File: src/rtl/mult_sched_pkg.sv
// Shared constants for the multiplier scheduler: operand width and FSM state encoding.
package mult_sched_pkg;

   localparam int unsigned OP_W = 8;

   typedef enum logic [2:0] {
      IDLE   = 3'd0,
      LOAD   = 3'd1,
      RUN    = 3'd2,
      SETTLE = 3'd3,
      DONE   = 3'd4
   } state_t;

endpackage

File: src/rtl/rr_arbiter.sv
// Combinational round-robin pick: first asserted request at or after ptr, wrapping.
module rr_arbiter #(
   parameter  int unsigned NUM_REQ = 4,
   localparam int unsigned IW      = $clog2(NUM_REQ)
) (
   input  logic [NUM_REQ-1:0] req,
   input  logic [IW-1:0]      ptr,
   output logic [IW-1:0]      grant,
   output logic               valid
);

   int unsigned idx;
   logic [IW-1:0] sel;

   always_comb begin
      grant = '0;
      valid = 1'b0;
      idx   = 0;
      sel   = '0;
      for (int unsigned i = 0; i < NUM_REQ; i++) begin
         idx = 32'(ptr) + i;
         if (idx >= NUM_REQ) begin
            idx = idx - NUM_REQ;
         end
         sel = IW'(idx);
         if (!valid && req[sel]) begin
            valid = 1'b1;
            grant = sel;
         end
      end
   end

endmodule

File: src/rtl/mult_sched.sv
// Shares one 8-bit multiplier among NUM_REQ requesters with a req/ack handshake.
// Optional RUN timeout with err output is enabled by defining MULT_SCHED_TIMEOUT_EN.
module mult_sched
   import mult_sched_pkg::*;
#(
   parameter  int unsigned NUM_REQ    = 4,
   parameter  int unsigned SETTLE_CYC = 1,
   parameter  int unsigned MAX_CYC    = 15,
   localparam int unsigned IW         = $clog2(NUM_REQ)
) (
   input  logic                    Clk,
   input  logic                    Reset,
`ifdef MULT_SCHED_TIMEOUT_EN
   output logic                    err,
`endif
   input  logic [NUM_REQ-1:0]      req,
   input  logic [OP_W*NUM_REQ-1:0] a_in,
   input  logic [OP_W*NUM_REQ-1:0] b_in,
   output logic [NUM_REQ-1:0]      ack,
   output logic [OP_W-1:0]         result,
   output logic                    sat,
   output logic [IW-1:0]           grant_id,
   output logic                    busy,
   output logic [OP_W-1:0]         mul_a,
   output logic [OP_W-1:0]         mul_b,
   output logic                    mul_rst,
   input  logic [OP_W-1:0]         mul_p,
   input  logic                    mul_fim,
   input  logic                    mul_sat
);

   state_t          state_q, state_d;
   logic [IW-1:0]   rr_ptr_q, rr_next;
   logic [IW-1:0]   grant_id_q;
   logic [OP_W-1:0] mul_a_q, mul_b_q;
   logic [OP_W-1:0] result_q, cap_result;
   logic            sat_q, cap_sat;
   logic [1:0]      settle_q, settle_d;
   logic            latch, capture;
   logic [IW-1:0]   arb_grant;
   logic            arb_valid;

`ifdef MULT_SCHED_TIMEOUT_EN
   logic [7:0]      run_cnt_q, run_cnt_d;
   logic            err_q, err_d;
`endif

   rr_arbiter #(
      .NUM_REQ (NUM_REQ)
   ) u_arb (
      .req   (req),
      .ptr   (rr_ptr_q),
      .grant (arb_grant),
      .valid (arb_valid)
   );

   always_comb begin
      if (grant_id_q == IW'(NUM_REQ - 1)) begin
         rr_next = '0;
      end else begin
         rr_next = grant_id_q + 1'b1;
      end
   end

   always_comb begin
      state_d    = state_q;
      settle_d   = settle_q;
      latch      = 1'b0;
      capture    = 1'b0;
      cap_result = mul_p;
      cap_sat    = mul_sat;
`ifdef MULT_SCHED_TIMEOUT_EN
      run_cnt_d  = run_cnt_q;
      err_d      = err_q;
`endif
      unique case (state_q)
         IDLE: begin
            if (arb_valid) begin
               latch   = 1'b1;
               state_d = LOAD;
            end
         end
         LOAD: begin
`ifdef MULT_SCHED_TIMEOUT_EN
            run_cnt_d = '0;
`endif
            state_d = RUN;
         end
         RUN: begin
            if (mul_fim) begin
               if (SETTLE_CYC == 0) begin
                  capture = 1'b1;
                  state_d = DONE;
               end else begin
                  settle_d = '0;
                  state_d  = SETTLE;
               end
`ifdef MULT_SCHED_TIMEOUT_EN
            end else if (run_cnt_q == 8'(MAX_CYC - 1)) begin
               // Give up on the multiplier: report a saturated zero and flag it.
               capture    = 1'b1;
               cap_result = '0;
               cap_sat    = 1'b1;
               err_d      = 1'b1;
               state_d    = DONE;
            end else begin
               run_cnt_d = run_cnt_q + 8'd1;
`endif
            end
         end
         SETTLE: begin
            if (32'(settle_q) + 1 >= SETTLE_CYC) begin
               capture = 1'b1;
               state_d = DONE;
            end else begin
               settle_d = settle_q + 2'd1;
            end
         end
         DONE: begin
`ifdef MULT_SCHED_TIMEOUT_EN
            err_d = 1'b0;
`endif
            state_d = IDLE;
         end
         default: state_d = IDLE;
      endcase
   end

   always_ff @(posedge Clk or negedge Reset) begin
      if (!Reset) begin
         state_q    <= IDLE;
         rr_ptr_q   <= '0;
         grant_id_q <= '0;
         mul_a_q    <= '0;
         mul_b_q    <= '0;
         result_q   <= '0;
         sat_q      <= 1'b0;
         settle_q   <= '0;
      end else begin
         state_q  <= state_d;
         settle_q <= settle_d;
         if (latch) begin
            grant_id_q <= arb_grant;
            mul_a_q    <= a_in[arb_grant*OP_W +: OP_W];
            mul_b_q    <= b_in[arb_grant*OP_W +: OP_W];
         end
         if (capture) begin
            result_q <= cap_result;
            sat_q    <= cap_sat;
         end
         if (state_q == DONE) begin
            rr_ptr_q <= rr_next;
         end
      end
   end

`ifdef MULT_SCHED_TIMEOUT_EN
   always_ff @(posedge Clk or negedge Reset) begin
      if (!Reset) begin
         run_cnt_q <= '0;
         err_q     <= 1'b0;
      end else begin
         run_cnt_q <= run_cnt_d;
         err_q     <= err_d;
      end
   end

   assign err = err_q;
`endif

   // Decoded from state so reset drives mul_rst high without waiting for a clock.
   always_comb begin
      ack = '0;
      if (state_q == DONE) begin
         ack[grant_id_q] = 1'b1;
      end
   end

   assign mul_rst  = (state_q == IDLE) || (state_q == LOAD) || (state_q == DONE);
   assign busy     = (state_q != IDLE);
   assign result   = result_q;
   assign sat      = sat_q;
   assign grant_id = grant_id_q;
   assign mul_a    = mul_a_q;
   assign mul_b    = mul_b_q;

endmodule
File: config.mk
export PLATFORM = ihp-sg13g2
export DESIGN_NAME = mult_sched
export DESIGN_NICKNAME = d
export VERILOG_FILES = /design/src/rtl/mult_sched_pkg.sv /design/src/rtl/rr_arbiter.sv /design/src/rtl/mult_sched.sv
export SDC_FILE = /design/constraint.sdc
export NUM_CORES = 1
export LEC_CHECK = 0
export ABC_AREA = 1
export BUFFER_PORTS_ARGS = -buffer_cell sg13g2_buf_2
export CELL_PAD_IN_SITES_DETAIL_PLACEMENT = 0
export CELL_PAD_IN_SITES_GLOBAL_PLACEMENT = 1
export CORE_ASPECT_RATIO = 0.6
export CORE_MARGIN = 25
export CORE_UTILIZATION = 38
export DETAILED_ROUTE_END_ITERATION = 10
export PLACE_DENSITY = 0.92
export SLEW_MARGIN = 20
export SYNTH_ARGS = -nofsm -noshare
export SYNTH_HDL_FRONTEND = slang
export SYNTH_SLANG_ARGS = --single-unit
File: constraint.sdc
create_clock -name Clk -period 3.7 [get_ports Clk]
set_clock_uncertainty 0.15 [all_clocks]
set_input_delay 0.555 -clock Clk [delete_from_list [all_inputs] [get_ports Clk]]
set_output_delay 0.555 -clock Clk [all_outputs]
set_load 0.01 [all_outputs]
File: ihp-sg13g2_excerpts/config.mk
# Excerpt of ihp-sg13g2/config.mk
# A value set with ?= is a default, which the design's own settings replace.
export DONT_USE_CELLS += \
sg13g2_lgcp_1 \
sg13g2_sighold \
sg13g2_slgcp_1 \
sg13g2_dfrbp_2
export MIN_ROUTING_LAYER    ?= Metal2
export MAX_ROUTING_LAYER    ?= Metal5
File: ihp-sg13g2_excerpts/tech.lef
# Excerpt of ihp-sg13g2/lef/sg13g2_tech.lef
LAYER Metal1
  TYPE ROUTING ;
  DIRECTION HORIZONTAL ;
  PITCH 0.42 ;
  WIDTH 0.16 ;
END Metal1
LAYER Metal2
  TYPE ROUTING ;
  DIRECTION VERTICAL ;
  PITCH 0.48 ;
  WIDTH 0.20 ;
END Metal2
LAYER Metal3
  TYPE ROUTING ;
  DIRECTION HORIZONTAL ;
  PITCH 0.42 ;
  WIDTH 0.20 ;
END Metal3
LAYER Metal4
  TYPE ROUTING ;
  DIRECTION VERTICAL ;
  PITCH 0.48 ;
  WIDTH 0.20 ;
END Metal4
LAYER Metal5
  TYPE ROUTING ;
  DIRECTION HORIZONTAL ;
  PITCH 0.42 ;
  WIDTH 0.20 ;
END Metal5
# Excerpt of ihp-sg13g2/lef/sg13g2_stdcell.lef
SITE CoreSite
  CLASS CORE ;
  SIZE 0.48 BY 3.78 ;
END CoreSite
File: ihp-sg13g2_excerpts/setRC.tcl
# Excerpt of ihp-sg13g2/setRC.tcl
# Resistance in kohm and capacitance in pF, per um of wire. Final timing uses extracted values instead.
set_layer_rc -layer Metal2 -resistance 2.53519E-03 -capacitance 1.69121E-04
set_layer_rc -layer Metal3 -resistance 1.54329E-03 -capacitance 1.82832E-04
set_layer_rc -layer Metal4 -resistance 6.31424E-04 -capacitance 1.66454E-04
set_layer_rc -layer Metal5 -resistance 6.84051E-04 -capacitance 8.57431E-05
set_wire_rc -signal -resistance 2.07259E-03 -capacitance 1.73072E-04
set_wire_rc -clock -resistance 2.48603E-03 -capacitance 1.44812E-04
File: ihp-sg13g2_excerpts/cells.lib
/* Parts of the Liberty data used for synthesis and timing (excerpt, values as in the source).
   Cells: for some kinds of gate, the type with the most instances after synthesis (run 1). It also
   covers part of the worst setup path after synthesis (run 1). Delay tables are given for some arcs
   of that path. Everything else is left out. */
/* ihp-sg13g2/lib/sg13g2_stdcell_typ_1p20V_25C.lib */
library (sg13g2_stdcell_typ_1p20V_25C) {
  delay_model : table_lookup;
  capacitive_load_unit (1,pf);
  leakage_power_unit : "1pW";
  time_unit : "1ns";
  voltage_unit : "1V";
  input_threshold_pct_fall : 50;
  input_threshold_pct_rise : 50;
  nom_temperature : 25;
  nom_voltage : 1.2;
  output_threshold_pct_fall : 50;
  output_threshold_pct_rise : 50;
  slew_lower_threshold_pct_fall : 20;
  slew_lower_threshold_pct_rise : 20;
  slew_upper_threshold_pct_fall : 80;
  slew_upper_threshold_pct_rise : 80;
  operating_conditions (sg13g2_stdcell_typ_1p20V_25C) {
    process : 1;
    temperature : 25;
    voltage : 1.2;
  }
  lu_table_template (TIMING_DELAY_7x7ds1) {
    variable_1 : input_net_transition;
    variable_2 : total_output_net_capacitance;
  }
  cell (sg13g2_buf_8) {
    area : 23.5872;
    pin (X) {
      direction : "output";
      function : "A";
      timing () {
        related_pin : "A";
        timing_sense : positive_unate;
        timing_type : combinational;
        cell_fall (TIMING_DELAY_7x7ds1) {
          index_1 ("0.0186, 0.0966, 0.174, 0.3294, 0.6408, 1.263, 2.5074");
          index_2 ("0.001, 0.1872, 0.312, 0.5184, 0.864, 1.44, 2.4");
          values ( \
            "0.0630408, 0.128584, 0.164302, 0.222447, 0.319423, 0.480942, 0.749679", \
            "0.100198, 0.166951, 0.202729, 0.260967, 0.357986, 0.519298, 0.787991", \
            "0.124937, 0.193854, 0.229647, 0.287936, 0.384826, 0.546217, 0.814808", \
            "0.160674, 0.234479, 0.270332, 0.328381, 0.425315, 0.58644, 0.855168", \
            "0.209615, 0.292884, 0.329405, 0.386781, 0.483137, 0.643491, 0.912004", \
            "0.270826, 0.368124, 0.405768, 0.465241, 0.5607, 0.720198, 0.98756", \
            "0.347584, 0.465706, 0.509064, 0.569767, 0.666411, 0.82741, 1.09411" \
          );
        }
      }
    }
    pin (A) {
      direction : "input";
      capacitance : 0.00856578;
      rise_capacitance : 0.00870885;
      fall_capacitance : 0.00842272;
    }
  }
  cell (sg13g2_dfrbpq_1) {
    area : 48.9888;
    cell_leakage_power : 510.516;
    pin (Q) {
      direction : "output";
      function : "IQ";
    }
    pin (CLK) {
      direction : "input";
      capacitance : 0.00276968;
      rise_capacitance : 0.00296935;
      fall_capacitance : 0.00253673;
    }
    pin (D) {
      direction : "input";
      capacitance : 0.00141962;
      rise_capacitance : 0.00140953;
      fall_capacitance : 0.00142972;
    }
    pin (RESET_B) {
      direction : "input";
      capacitance : 0.00508666;
      rise_capacitance : 0.00509659;
      fall_capacitance : 0.00507838;
    }
    ff (IQ,IQN) {
      clear : "RESET_B'";
      clocked_on : "CLK";
      next_state : "D";
    }
  }
  cell (sg13g2_inv_1) {
    area : 5.4432;
    cell_leakage_power : 63.0032;
    pin (Y) {
      direction : "output";
      function : "!(A)";
      timing () {
        related_pin : "A";
        timing_sense : negative_unate;
        timing_type : combinational;
        cell_rise (TIMING_DELAY_7x7ds1) {
          index_1 ("0.0186, 0.0966, 0.174, 0.3294, 0.6408, 1.263, 2.5074");
          index_2 ("0.001, 0.0234, 0.039, 0.0648, 0.108, 0.18, 0.3");
          values ( \
            "0.0205647, 0.0848969, 0.128137, 0.199515, 0.318905, 0.518173, 0.849492", \
            "0.0398334, 0.127379, 0.172342, 0.243951, 0.363448, 0.563548, 0.894211", \
            "0.0494593, 0.16103, 0.211237, 0.285953, 0.405855, 0.604919, 0.93662", \
            "0.06145, 0.213087, 0.276414, 0.363301, 0.491278, 0.693125, 1.02497", \
            "0.0755205, 0.288689, 0.374069, 0.487653, 0.64212, 0.86334, 1.20383", \
            "0.0904964, 0.386189, 0.508826, 0.663145, 0.869187, 1.1435, 1.52963", \
            "0.103076, 0.507299, 0.680755, 0.904929, 1.19043, 1.56201, 2.05537" \
          );
        }
      }
    }
    pin (A) {
      direction : "input";
      capacitance : 0.00286745;
      rise_capacitance : 0.0029192;
      fall_capacitance : 0.00281571;
    }
  }
  cell (sg13g2_nand2_1) {
    area : 7.2576;
    cell_leakage_power : 81.2456;
    pin (Y) {
      direction : "output";
      function : "!(A*B)";
    }
    pin (A) {
      direction : "input";
      capacitance : 0.00288593;
      rise_capacitance : 0.00292764;
      fall_capacitance : 0.00284422;
    }
    pin (B) {
      direction : "input";
      capacitance : 0.00297812;
      rise_capacitance : 0.00309603;
      fall_capacitance : 0.0028602;
    }
  }
  cell (sg13g2_nand2_2) {
    area : 10.8864;
    pin (Y) {
      direction : "output";
      function : "!(A*B)";
      timing () {
        related_pin : "B";
        timing_sense : negative_unate;
        timing_type : combinational;
        cell_fall (TIMING_DELAY_7x7ds1) {
          index_1 ("0.0186, 0.0966, 0.174, 0.3294, 0.6408, 1.263, 2.5074");
          index_2 ("0.001, 0.0468, 0.078, 0.1296, 0.216, 0.36, 0.6");
          values ( \
            "0.0335398, 0.133185, 0.199677, 0.309473, 0.493418, 0.799786, 1.31017", \
            "0.0573555, 0.170153, 0.237361, 0.347459, 0.53152, 0.838136, 1.34871", \
            "0.0707263, 0.201703, 0.271956, 0.383336, 0.567648, 0.874229, 1.38559", \
            "0.0874377, 0.253501, 0.332187, 0.450887, 0.638709, 0.946017, 1.45676", \
            "0.109149, 0.33448, 0.431088, 0.567201, 0.771483, 1.08904, 1.60204", \
            "0.141235, 0.454795, 0.580609, 0.752435, 0.993675, 1.34648, 1.8855", \
            "0.190172, 0.620193, 0.797667, 1.02807, 1.33693, 1.76615, 2.37824" \
          );
        }
      }
    }
    pin (A) {
      direction : "input";
      capacitance : 0.00559162;
      rise_capacitance : 0.00568422;
      fall_capacitance : 0.00549903;
    }
    pin (B) {
      direction : "input";
      capacitance : 0.00571313;
      rise_capacitance : 0.00595231;
      fall_capacitance : 0.00547395;
    }
  }
  cell (sg13g2_nor2_1) {
    area : 7.2576;
    cell_leakage_power : 82.9235;
    pin (Y) {
      direction : "output";
      function : "!(A+B)";
    }
    pin (A) {
      direction : "input";
      capacitance : 0.00304068;
      rise_capacitance : 0.00301218;
      fall_capacitance : 0.00306918;
    }
    pin (B) {
      direction : "input";
      capacitance : 0.00291906;
      rise_capacitance : 0.00299277;
      fall_capacitance : 0.00284534;
    }
  }
}
-- After elaboration in Yosys (flattened, before gate mapping)
Index checks and enable logic that the tools add are counted.
- $lt $le $gt $ge: 11
- eq/ne operators: 9
- mux-type cells: 35
- reduce and logical (&&, ||, !) cells: 14
- shift-type cells: 2
- add/sub/neg operators: 10
- operators by type and width (operator ; count):
    32-bit by 6-bit indexed part select with 8-bit output ; 2
    2-bit two-way mux ; 11
    2-bit by 3-bit less-than comparator with 1-bit output, second input constant ; 5
    1-bit two-way mux ; 13
    3-bit one-hot mux with 4 select lines ; 1
    3-bit >= comparator, second input constant ; 3
    3-bit two-way mux ; 3
    1-bit binary-select mux with 2-bit select ; 4
    2-bit != test, second input constant ; 4
    2-bit by 1-bit subtractor with 2-bit output, second input constant ; 4
    2-bit by 1-bit adder with 3-bit output, second input constant ; 2
    2-bit by 2-bit adder with 3-bit output, second input constant ; 2
    3-bit by 2-bit equality test with 1-bit output, second input constant ; 2
    3-bit AND reduction ; 2
    2-bit by 1-bit adder with 2-bit output, second input constant ; 2
    1-bit logical AND ; 4
    4-bit two-way mux ; 1
    2-bit one-hot mux with 2 select lines ; 1
    3-bit by 1-bit equality test with 1-bit output, second input constant ; 1
    3-bit equality test, second input constant ; 1
    2-bit by 3-bit >= comparator with 1-bit output, second input constant ; 1
    3-bit by 1-bit >= comparator with 1-bit output, second input constant ; 1
    1-bit logical NOT ; 3
    3-bit logical NOT ; 1
    other kinds (6) ; 7
- bits of input ports: 80
- register bits after elaboration: 34
- output and inout port bits: 33
- logic and storage cells: 89

-- Logic depth before layout (Yosys ltp)
Gate-level depths: netlist (run 1).
- word-level depth: 16
- depth in mapped cells: 15

-- By module
Synthesis (run 1) repeated with hierarchy kept, for this count alone.
- cell total of the unflattened synthesis: 350
- area, all modules: 4345.5 µm²
- modules (own cells, without submodules) (module ; instances ; seq. area each (µm²) ; area each (µm²) ; cells an instance):
    mult_sched ; 1 ; 1567.6 ; 3850.2 ; 299
    rr_arbiter ; 1 ; 0.0 ; 495.3 ; 51

-- Worst setup path after synthesis (run 1)
No wires, ideal clock.
- path kind: input port to flip-flop
- start point: in req[2]
- end point: reg mul_b_q[1], in the netlist mul_b[1]
- buffers on the path: 2
- arrival: 1.386 ns
- path slack: 2.038 ns
- stages on the path: 14
- path through: inv_1 nand2_1 nand2_1 nand2_2 nor2_2 nand2_1 nand3_1 buf_8 nand2_2 buf_8 nand2_2 nand2_1 nand2_1 nand3_1
- longest elaborated chain between the ends: 14
- elaborated cells between the ends (all ways): 25
- ends and longest elaborated chain (what ; RTL line ; text):
    start, declared ; mult_sched.sv:16 ; input logic [NUM_REQ-1:0] req,
    branches (longest 14 deep; another with 1-bit binary-select mux with 2-bit select) ; n/a ;
    end signal, assigned ; mult_sched.sv:145 ; mul_b_q <= b_in[arb_grant*OP_W +: OP_W];
    end, declared ; mult_sched.sv:35 ; logic [OP_W-1:0] mul_a_q, mul_b_q;
Parallel ways; which one is timed is not known. The select of a mux whose other input is x is not followed.
A chain may end at the register's enable or synchronous reset.

-- Worst setup path after layout (run 1)
- start point: reg rr_ptr_q[0]
- end point: reg mul_b_q[7], in the netlist mul_b[7]
- longest elaborated chain between the ends: 16
- elaborated cells between the ends (all ways): 40
- ends and longest elaborated chain (what ; RTL line ; text):
    start, declared ; mult_sched.sv:33 ; logic [IW-1:0] rr_ptr_q, rr_next;
    start signal, assigned ; mult_sched.sv:152 ; rr_ptr_q <= rr_next;
    branches (longest 16 deep; another with 2-bit by 1-bit adder with 3-bit output) ; n/a ;
Parallel ways; which one is timed is not known. The select of a mux whose other input is x is not followed.

-- Cells and area after synthesis (run 1), for the excerpt's cell types
- cells by type (cell ; count ; total area (µm²)):
    nand2_1 ; 121 ; 878.2
    dfrbpq_1 ; 32 ; 1567.6
    nand2_2 ; 23 ; 250.4
    nor2_1 ; 13 ; 94.3
    inv_1 ; 13 ; 70.8
    buf_8 ; 4 ; 94.3
    types not in the excerpt (20) ; 96 ; 1017.9
    all cells ; 302 ; 3973.5

-- Slew, load and delay along the worst setup path after synthesis (run 1)
No wires, ideal clock.
- path kind: input port to flip-flop
- input arrival: 0.5550 ns
- arc by arc (cell ; pins ; edge in and out ; input slew (ns) ; fanout ; load capacitance (pF) ; arc delay (ns)):
    inv_1 ; A->Y ; fall->rise ; 0.0000 ; 2 ; 0.0060 ; 0.0292
    nand2_1 ; B->Y ; rise->fall ; 0.0288 ; 1 ; 0.0028 ; 0.0461
    nand2_1 ; A->Y ; fall->rise ; 0.0296 ; 2 ; 0.0090 ; 0.0495
    nand2_2 ; B->Y ; rise->fall ; 0.0514 ; 4 ; 0.0140 ; 0.0734
    nor2_2 ; B->Y ; fall->rise ; 0.0558 ; 2 ; 0.0062 ; 0.0582
    nand2_1 ; B->Y ; rise->fall ; 0.0502 ; 1 ; 0.0028 ; 0.0531
    nand3_1 ; A->Y ; fall->rise ; 0.0362 ; 1 ; 0.0087 ; 0.0544
    buf_8 ; A->X ; rise->rise ; 0.0552 ; 6 ; 0.0188 ; 0.0806
    nand2_2 ; A->Y ; rise->fall ; 0.0246 ; 6 ; 0.0338 ; 0.1026
    buf_8 ; A->X ; fall->fall ; 0.1108 ; 10 ; 0.0550 ; 0.1242
    nand2_2 ; A->Y ; fall->rise ; 0.0387 ; 1 ; 0.0029 ; 0.0283
    nand2_1 ; A->Y ; rise->fall ; 0.0202 ; 1 ; 0.0028 ; 0.0384
    nand2_1 ; A->Y ; fall->rise ; 0.0318 ; 1 ; 0.0031 ; 0.0327
    nand3_1 ; B->Y ; rise->fall ; 0.0324 ; 1 ; 0.0014 ; 0.0605
- arrival: 1.3862 ns
- data required time: 3.4247 ns
- path slack: 2.0384 ns

==> flow_summary.json, run 1 <==
{
  "pre_cts_ws_ps": 1340,
  "die_area_um2": 23500,
  "pin_count": 113,
  "path_max_fanout": 8,
  "post-cts-setup-buffers": 0,
  "cts_tree": "built",
  "cts_resized": 0,
  "ctsHoldBuffers": 0,
  "ant_nets": 0,
  "cp_num_buf_inv": 3,
  "die_h_um": 129,
  "vias": 2284,
  "track_usage": 0.0637,
  "die_w_um": 182,
  "synth_area_leaders": "dfrbpq_1 39%, nand2_1 22%, nand3_1 12%, nand2_2 6.3%, mux2_1 4.1%",
  "dpl_cell_area_um2": 4940,
  "finalCriticalPeriod_ps": 2230,
  "crit_family": "simple AND/OR/NAND/NOR gates",
  "status": "completed",
  "yosys.area.top_type": "dfrbpq_1",
  "synth.most_common_cell": "nand2_1",
  "cp_cell_sequence": "buf_1 > xnor2_1 > nand2_1 > nand3_1 > nand3_1 > nand2_2 > buf_1 > buf_1 > nand2_2 > nand2_1 > nand2_1 > nand3_1",
  "r2r_cells": 12,
  "cts.sinks": 32,
  "wl_per_cell_um": 25.7,
  "n_antenna_cell": 0,
  "grt_pass1_vias": 2475,
  "grt_max_degree": 9,
  "cts_buffers": 9,
  "wirelength_um": 11100,
  "port_buffers": 112,
  "powerDensity_nw_per_um2": 380,
  "syn_avg_cell_area_um2": 13.2,
  "crit_type": "reg -> reg",
  "rows": 20,
  "peakVddDrop_v": 0.00682,
  "cts_max_path_buffers": 2,
  "cap_violations": 0,
  "fin_util": 0.510,
  "clk_pin_slew_worst_paths_ps": 40,
  "critical_path.max_stage_delay_ps": 270,
  "fin_nets": 514,
  "max_freq_ghz": 0.449,
  "min_path_cells": 1,
  "firstDrtPassIters": 4,
  "cp_data_required_time_ps": 3650,
  "overflow": 0,
  "drc": 0,
  "drt_iter0_drc": 95,
  "cts_htree_levels": 3,
  "drv_slew": 0,
  "whs_ps": 158,
  "path_depth": 12,
  "ys_ff_latch": 32,
  "vias_per_cell": 5.29,
  "start_util": 0.400,
  "rsz0062_at_grt": "no",
  "synthFlopType": "dfrbpq_1",
  "design_area_um2": 5070,
  "taps": 0,
  "synthTopCellsByCount": "121 x nand2_1, 53 x nand3_1, 32 x dfrbpq_1, 23 x nand2_2",
  "hold_viol_final": 0,
  "yosys_warnings": 1,
  "grt_pass1_wl_um": 16400,
  "p_leak_nw": 326,
  "setup_viol": 0,
  "dp.cells": 423,
  "fin_crit_sh": 0.602,
  "syn_to_final_growth_pct": 27.6,
  "yosysUniqueCellTypes": 26,
  "fin_ws_ps": 1470,
  "syn_nets": 382,
  "grt_antenna_before_repair": 0,
  "netlist_area_um2": 3970,
  "cp-end-kind": "flop",
  "drive_gt1_frac": 0.350,
  "ys_seq_area_frac": 0.395,
  "dp_hpwl_um": 9520,
  "syn_inst": 302,
  "cp.arrival_ps": 2180,
  "crit_slowest_cell": "dfrbpq_1",
  "tightest_slew_ps": 307,
  "final_cells": 432,
  "hold_class": "reg -> reg",
  "cts_root_buffer": "buf_4",
  "max_slew_margin": 0.878,
  "coreArea_um2": 9940,
  "gp_congestion": 0.576,
  "drv_fanout": 0,
  "clk_latency_ps": 220,
  "finalSetupTns_ps": 0,
  "cp-start-kind": "flop",
  "finalPower_mw": 1.93,
  "yosysTopAreaCellShare": 0.395
}
[state kept, by name (all words and copies together) (netlist names)]
register	cells
rr_ptr_q	2
sat	1
grant_id	2
result	8
mul_a	8
mul_b	8
state_q	3
[where the power goes]
part	internal, mW	total (mW)	switching (mW)
logic	0.396	0.980	0.583
registers	0.714	0.781	0.0677
clock network	0.0887	0.166	0.0771
[worst paths after layout]
check                            start  slack, ps    endpoint
max in group asynchronous        Reset       2530    mul_b[4]
min in group asynchronous        Reset        410    mul_a[2]
min                         state_q[2]        160  state_q[1]
max reg2reg                rr_ptr_q[0]       1470    mul_b[7]
max                        rr_ptr_q[0]       1470    mul_b[7]
min reg2reg                 state_q[2]        160  state_q[1]
[placed cells by master (no fill, tap or decap)]
cell	netlist	layout
mux2_1	9	9
xnor2_1	1	1
a21oi_2	1	1
nand3_1	53	53
xor2_1	1	1
buf_1	7	25
buf_2	3	112
dfrbpq_1	32	32
o21ai_1	1	1
nor3_1	3	3
nand2b_1	2	2
nand2_1	121	121
nor2_1	13	13
nor2b_1	1	1
inv_2	1	1
nand2_2	23	23
inv_1	13	13
buf_4	1	9
inv_8	1	1
nor2b_2	1	1
nor2_2	3	3
a21oi_1	4	4
a21o_1	1	1
or2_1	1	1
[metal layers]
layer	GRT usage	wire length (µm)
Metal5	0	0
Metal4	0	127
Metal3	0.115	5430
Metal2	0.143	5530
[logic make-up after synthesis]
logic type      synth area share
mux                       0.0411
xor+xnor                 0.00731
compound gates            0.0183
buf+inv                   0.0826
flops                      0.395
simple gates               0.456
[cell type report]
type / instances / area [µm²]
Sequential cell: 32 / 1570
Multi-Input combinational cell: 239 / 2080
Timing Repair Buffer: 137 / 1200
Clock buffer: 9 / 131
Fill cell: 630 / 4870
Inverter: 15 / 96.2
Power figures use the tool's default switching activity.
==> run 2, diff against run 1 <==
Settings changed: ABC_AREA 1 to 0, CORE_UTILIZATION 38 to 36, PLACE_DENSITY 0.92 to 0.86.
Clock period 3.7 ns to 2.1 ns, I/O delays scaled along.
==> run 2 against run 1 <==
Worst hold slack worse by 15 ps. Area after synthesis fell by 0.96%. Fmax rose by 36%. Critical endpoint is now mul_b[6]. Largest cell class unchanged. Largest power group is now sequential cells.
==> flow_summary.json, run 2 <==
{
  "ys_seq_area_frac": 0.398,
  "worst_path_most_repeated_cell": "buf_1",
  "wl_per_cell_um": 29.9,
  "peakVddDrop_v": 0.0152,
  "final_cells": 397,
  "holdPathEnd": "result[2]",
  "p_leak_nw": 378,
  "grt_max_degree": 9,
  "n_antenna_cell": 0,
  "cts.sinks": 32,
  "hold_class": "in -> reg",
  "overflow": 0,
  "synth.most_common_cell": "o21ai_1",
  "coreArea_um2": 10700,
  "tightest_slew_ps": 441,
  "syn_avg_cell_area_um2": 14.9,
  "syn_to_final_growth_pct": 28.6,
  "drv_slew": 0,
  "r2r_cells": 8,
  "layout_commonest_cell": "buf_2",
  "netlist_area_um2": 3940,
  "setup_viol": 0,
  "clk_latency_ps": 220,
  "cts_tree": "built",
  "start_util": 0.369,
  "hold_viol_final": 0,
  "drv_fanout": 0,
  "ctsHoldBuffers": 0,
  "grt_pass1_wl_um": 17600,
  "die_area_um2": 24200,
  "fin_util": 0.474,
  "syn_nets": 345,
  "powerDensity_nw_per_um2": 578,
  "cts_buffers": 9,
  "crit_type": "reg -> reg",
  "cp-end-kind": "flop",
  "cap_violations": 0,
  "synth_area_leaders": "dfrbpq_1 40%, o21ai_1 8.1%, a221oi_1 6.6%, nand3b_1 5.5%, and3_1 5.2%",
  "ant_nets": 0,
  "vias_per_cell": 5.89,
  "cts_max_path_buffers": 2,
  "finalSetupTns_ps": 0,
  "vias": 2338,
  "grt_antenna_before_repair": 0,
  "cts_resized": 0,
  "yosysUniqueCellTypes": 26,
  "cts_htree_levels": 3,
  "gp_congestion": 0.589,
  "firstDrtPassIters": 4,
  "critical_path.max_stage_delay_ps": 260,
  "synthFlopType": "dfrbpq_1",
  "crit_slowest_cell": "dfrbpq_1",
  "fin_nets": 479,
  "cp_cell_sequence": "inv_1 > a221oi_1 > buf_1 > buf_1 > buf_1 > a21oi_1 > o21ai_1 > nand3b_1",
  "yosysTopAreaCellShare": 0.398,
  "dp.cells": 388,
  "drt_iter0_drc": 110,
  "post-cts-setup-buffers": 0,
  "grt_use_metal2": 0.129,
  "metal4_usage": 0,
  "status": "completed",
  "wirelength_um": 11900,
  "rsz0062_at_grt": "no",
  "yosys_warnings": 1,
  "drc": 0,
  "r2r_start": "rr_ptr_q[1]",
  "min_path_cells": 2,
  "grt_pass1_vias": 2638,
  "cts_root_buffer": "buf_4",
  "taps": 0,
  "r2r_slack_ps": 470,
  "rr_endpoint": "mul_b[6]",
  "clk_pin_slew_worst_paths_ps": 40,
  "track_usage": 0.0657,
  "syn_inst": 265,
  "cp.arrival_ps": 1590,
  "design_area_um2": 5060,
  "dp_hpwl_um": 10200,
  "yosys.area.top_type": "dfrbpq_1",
  "max_slew_margin": 0.824,
  "die_h_um": 131,
  "port_buffers": 112,
  "finalPower_mw": 2.92,
  "max_freq_ghz": 0.612,
  "cp_data_required_time_ps": 2060,
  "top_usage_layer": "Metal3",
  "rows": 21,
  "die_w_um": 185,
  "fin_crit_sh": 0.778,
  "pin_count": 113,
  "drive_gt1_frac": 0.312,
  "finalCriticalPeriod_ps": 1630,
  "path_max_fanout": 8,
  "final_cell_mix": "114 x buf_2, 35 x o21ai_1, 35 x buf_1",
  "worstHoldStart": "mul_p[2]",
  "cp-start-kind": "flop",
  "synthTopCellsByCount": "35 x o21ai_1, 32 x dfrbpq_1, 25 x inv_1, 19 x a21oi_1, 19 x nand2_1",
  "grt_use_metal3": 0.132,
  "ys_ff_latch": 32,
  "dpl_cell_area_um2": 4930
}
## run 2: cell count changes after synthesis, moves of 7 or more
cell      previous run  this run
nand2_1            121        19
nand3_1             53        16
o21ai_1              1        35
nand2_2             23         0
a221oi_1             0        18
nand3b_1             0        17
and3_1               0        16
a21oi_1              4        19
inv_1               13        25
nor2_1              13         4
buf_2                3        11
nor3_1               3        10
## run 2: area by class of cell
type                       count  area, µm²
multi-input combinational    182       1940
fill                         658       5610
sequential                    32       1570
clock buffer                   9        131
inverter                      25        136
timing repair buffer         149       1290
## run 2: how the worst max path moves through the flow
stage | from | end | cells past startpoint
finish | rr_ptr_q[1] | mul_b[6] | 8
CTS | rr_ptr_q[1] | mul_b[7] | 8
detailed placement | req[0] | mul_b[6] | 9
global route | rr_ptr_q[1] | mul_b[7] | 8
global placement | req[2] | mul_b[7] | 7
floorplan | req[0] | mul_a[7] | 8
## run 2: report_power, final
group	internal, mW	switching [mW]	total (mW)
registers	1.25	0.140	1.39
logic	0.559	0.682	1.24
clock network	0.156	0.139	0.296
## run 2: kinds of logic (layout without fill, tap and decap cells)
family / count (synthesis) / after routing / synth area share
simple gates: 95 / 95 / 0.240
buf+inv: 51 / 183 / 0.109
mux: 9 / 9 / 0.0415
compound gates: 76 / 76 / 0.204
xor+xnor: 2 / 2 / 0.00738
flops: 32 / 32 / 0.398
## run 2: layer usage
layer   wire length, µm  part of all wire  up-vias
Metal1                -                 -     1232
Metal2             4990              0.42     1081
Metal3             6740              0.57       25
Metal4              143             0.012        0
Metal5                0                 0        -
## run 2: stage by stage
step | hold WS [ps] | setup slack [ps]
after global routing | 114 | 295
after floorplan | 129 | 772
final | 143 | 466
after CTS | 131 | 464
after detailed placement | 156 | 368
after global placement | 153 | 405
## run 2: worst max-delay path: cells and delay by family, from the launching register on
family | cells | cell delay (ps)
compound gates | 3 | 380
buf+inv | 4 | 660
flops | 1 | 260
simple gates | 1 | 90
==> run 3, diff against run 2 <==
Settings changed: ABC_AREA 0 to 1, CORE_UTILIZATION 36 to 32, PLACE_DENSITY 0.86 to 0.83.
Clock period 2.1 ns to 1.5 ns, I/O delays scaled along.
==> run 3 against run 2 <==
The run now ends with setup timing unresolved. Sequential power rose by 38%. Register-to-register slack got worse by 510 ps. Critical path type unchanged. Sequential cell count did not move. Power grew 110%.
==> flow_summary.json, run 3 (synthesis gave the netlist of run 1 again) <==
{
  "overflow": 0,
  "cap_violations": 0,
  "critical_path.max_stage_delay_ps": 200,
  "fin_nets": 547,
  "hold_class": "in -> reg",
  "multi_input_area_um2": 2200,
  "drv_fanout": 0,
  "track_usage": 0.0585,
  "powerDensity_nw_per_um2": 1050,
  "port_buffers": 112,
  "gp_congestion": 0.588,
  "cts_root_buffer": "buf_8",
  "crit_family": "simple AND/OR/NAND/NOR gates",
  "cp_num_buf_inv": 4,
  "fin_crit_sh": 1.03,
  "cp_data_required_time_ps": 1390,
  "drv_slew": 0,
  "grt_pass1_wl_um": 16900,
  "wl_per_cell_um": 25.0,
  "grt_pass1_vias": 2615,
  "cts_tree": "built",
  "cp-start-kind": "flop",
  "layout_commonest_cell": "buf_2",
  "status": "finished, violations left",
  "cp-end-kind": "flop",
  "r2r_slack_ps": -40,
  "rsz0062_at_grt": "yes",
  "clk_latency_ps": 160,
  "syn_to_final_growth_pct": 48.4,
  "drive_gt1_frac": 0.467,
  "crit_slowest_cell": "dfrbpq_2",
  "drt_iter0_drc": 92,
  "final_cells": 465,
  "regArea_um2": 1570,
  "n_antenna_cell": 0,
  "setup_viol": 14,
  "cts.sinks": 32,
  "clk_pin_slew_worst_paths_ps": 30,
  "ant_nets": 0,
  "fill_cells": 754,
  "dp.cells": 450,
  "pin_count": 113,
  "grt_antenna_before_repair": 0,
  "worst_path_most_repeated_cell": "nand2_2",
  "die_w_um": 194,
  "die_area_um2": 26400,
  "cts_max_path_buffers": 2,
  "cts_htree_levels": 3,
  "grt_max_degree": 9,
  "start_util": 0.334,
  "coreArea_um2": 11900,
  "hold_viol_final": 0,
  "drc": 0,
  "finalCriticalPeriod_ps": 1540,
  "cp_cell_sequence": "buf_1 > xor2_1 > nor2_1 > nor2_2 > nand2_2 > nand3_1 > buf_4 > nand2_2 > buf_8 > buf_8 > nand2_1 > nand2_2 > nand2_1 > nand3_1",
  "violations": "setup timing",
  "path_max_fanout": 8,
  "max_slew_margin": 0.916,
  "taps": 0,
  "wirelength_um": 11600,
  "final_cell_mix": "121 x buf_2, 90 x nand2_1, 54 x nand2_2",
  "peakVddDrop_v": 0.0137,
  "cp.arrival_ps": 1430,
  "cts_buffers": 9,
  "finalSetupTns_ps": -177,
  "dp_hpwl_um": 9980,
  "p_leak_nw": 413,
  "firstDrtPassIters": 4,
  "rows": 22,
  "tightest_slew_ps": 210,
  "pre_cts_ws_ps": -45.3,
  "die_h_um": 136,
  "crit_type": "reg -> reg",
  "vias_per_cell": 4.98,
  "vias": 2315,
  "fin_ws_ps": -40.0,
  "max_freq_ghz": 0.649
}
## run 3: per-stage QoR
stage / hold slack, ps / power (mW) / area [µm²] / utilization
2_1_floorplan: 126 / 3.75 / 3970 / -
3_3_place_gp: 147 / 5.14 / 5440 / 0.457
3_5_place_dp: 154 / 5.19 / 5440 / 0.457
4_1_cts: 88.2 / 5.89 / 5670 / 0.477
5_1_grt: 89.6 / 6.66 / 5890 / 0.496
6_report: 97.7 / 6.19 / 5890 / 0.496
## run 3: layer usage
layer	global-route usage	vias up	wire length (µm)
Metal5	0	-	0
Metal4	0	0	50
Metal3	0.108	16	5700
Metal2	0.129	982	5860
Metal1	-	1317	-
## run 3: layout make-up
cell class | count | share of cell area
repair buffers | 170 | 0.308
inverters | 15 | 0.0163
clock buffers | 9 | 0.0360
multi-input cells | 239 | 0.373
flip-flops and latches | 32 | 0.266
## run 3: timing repair
action / CTS / global route
gates resized for setup: 6 / 39
setup buffers: 1 / 6
pin swaps: 7 / 14
hold buffers: 0 / 0
endpoints found under the setup margin: 17 / 18
## run 3: power breakdown
part           internal, mW  switching, mW  total [mW]
logic                  1.88           1.73        3.60
registers              1.77          0.156        1.92
clock network         0.439          0.226       0.665
total                  4.08           2.11        6.19
## run 3: worst paths after layout
check | endpoint | cells past startpoint | start
setup / recovery | mul_b[6] | 14 | rr_ptr_q[0]
hold / removal | result[2] | 2 | mul_p[2]
setup reg to reg | mul_b[6] | 14 | rr_ptr_q[0]
hold reg to reg | state_q[1] | 1 | state_q[2]
max in group asynchronous | state_q[0] | 2 | Reset
min in group asynchronous | mul_b[7] | 2 | Reset
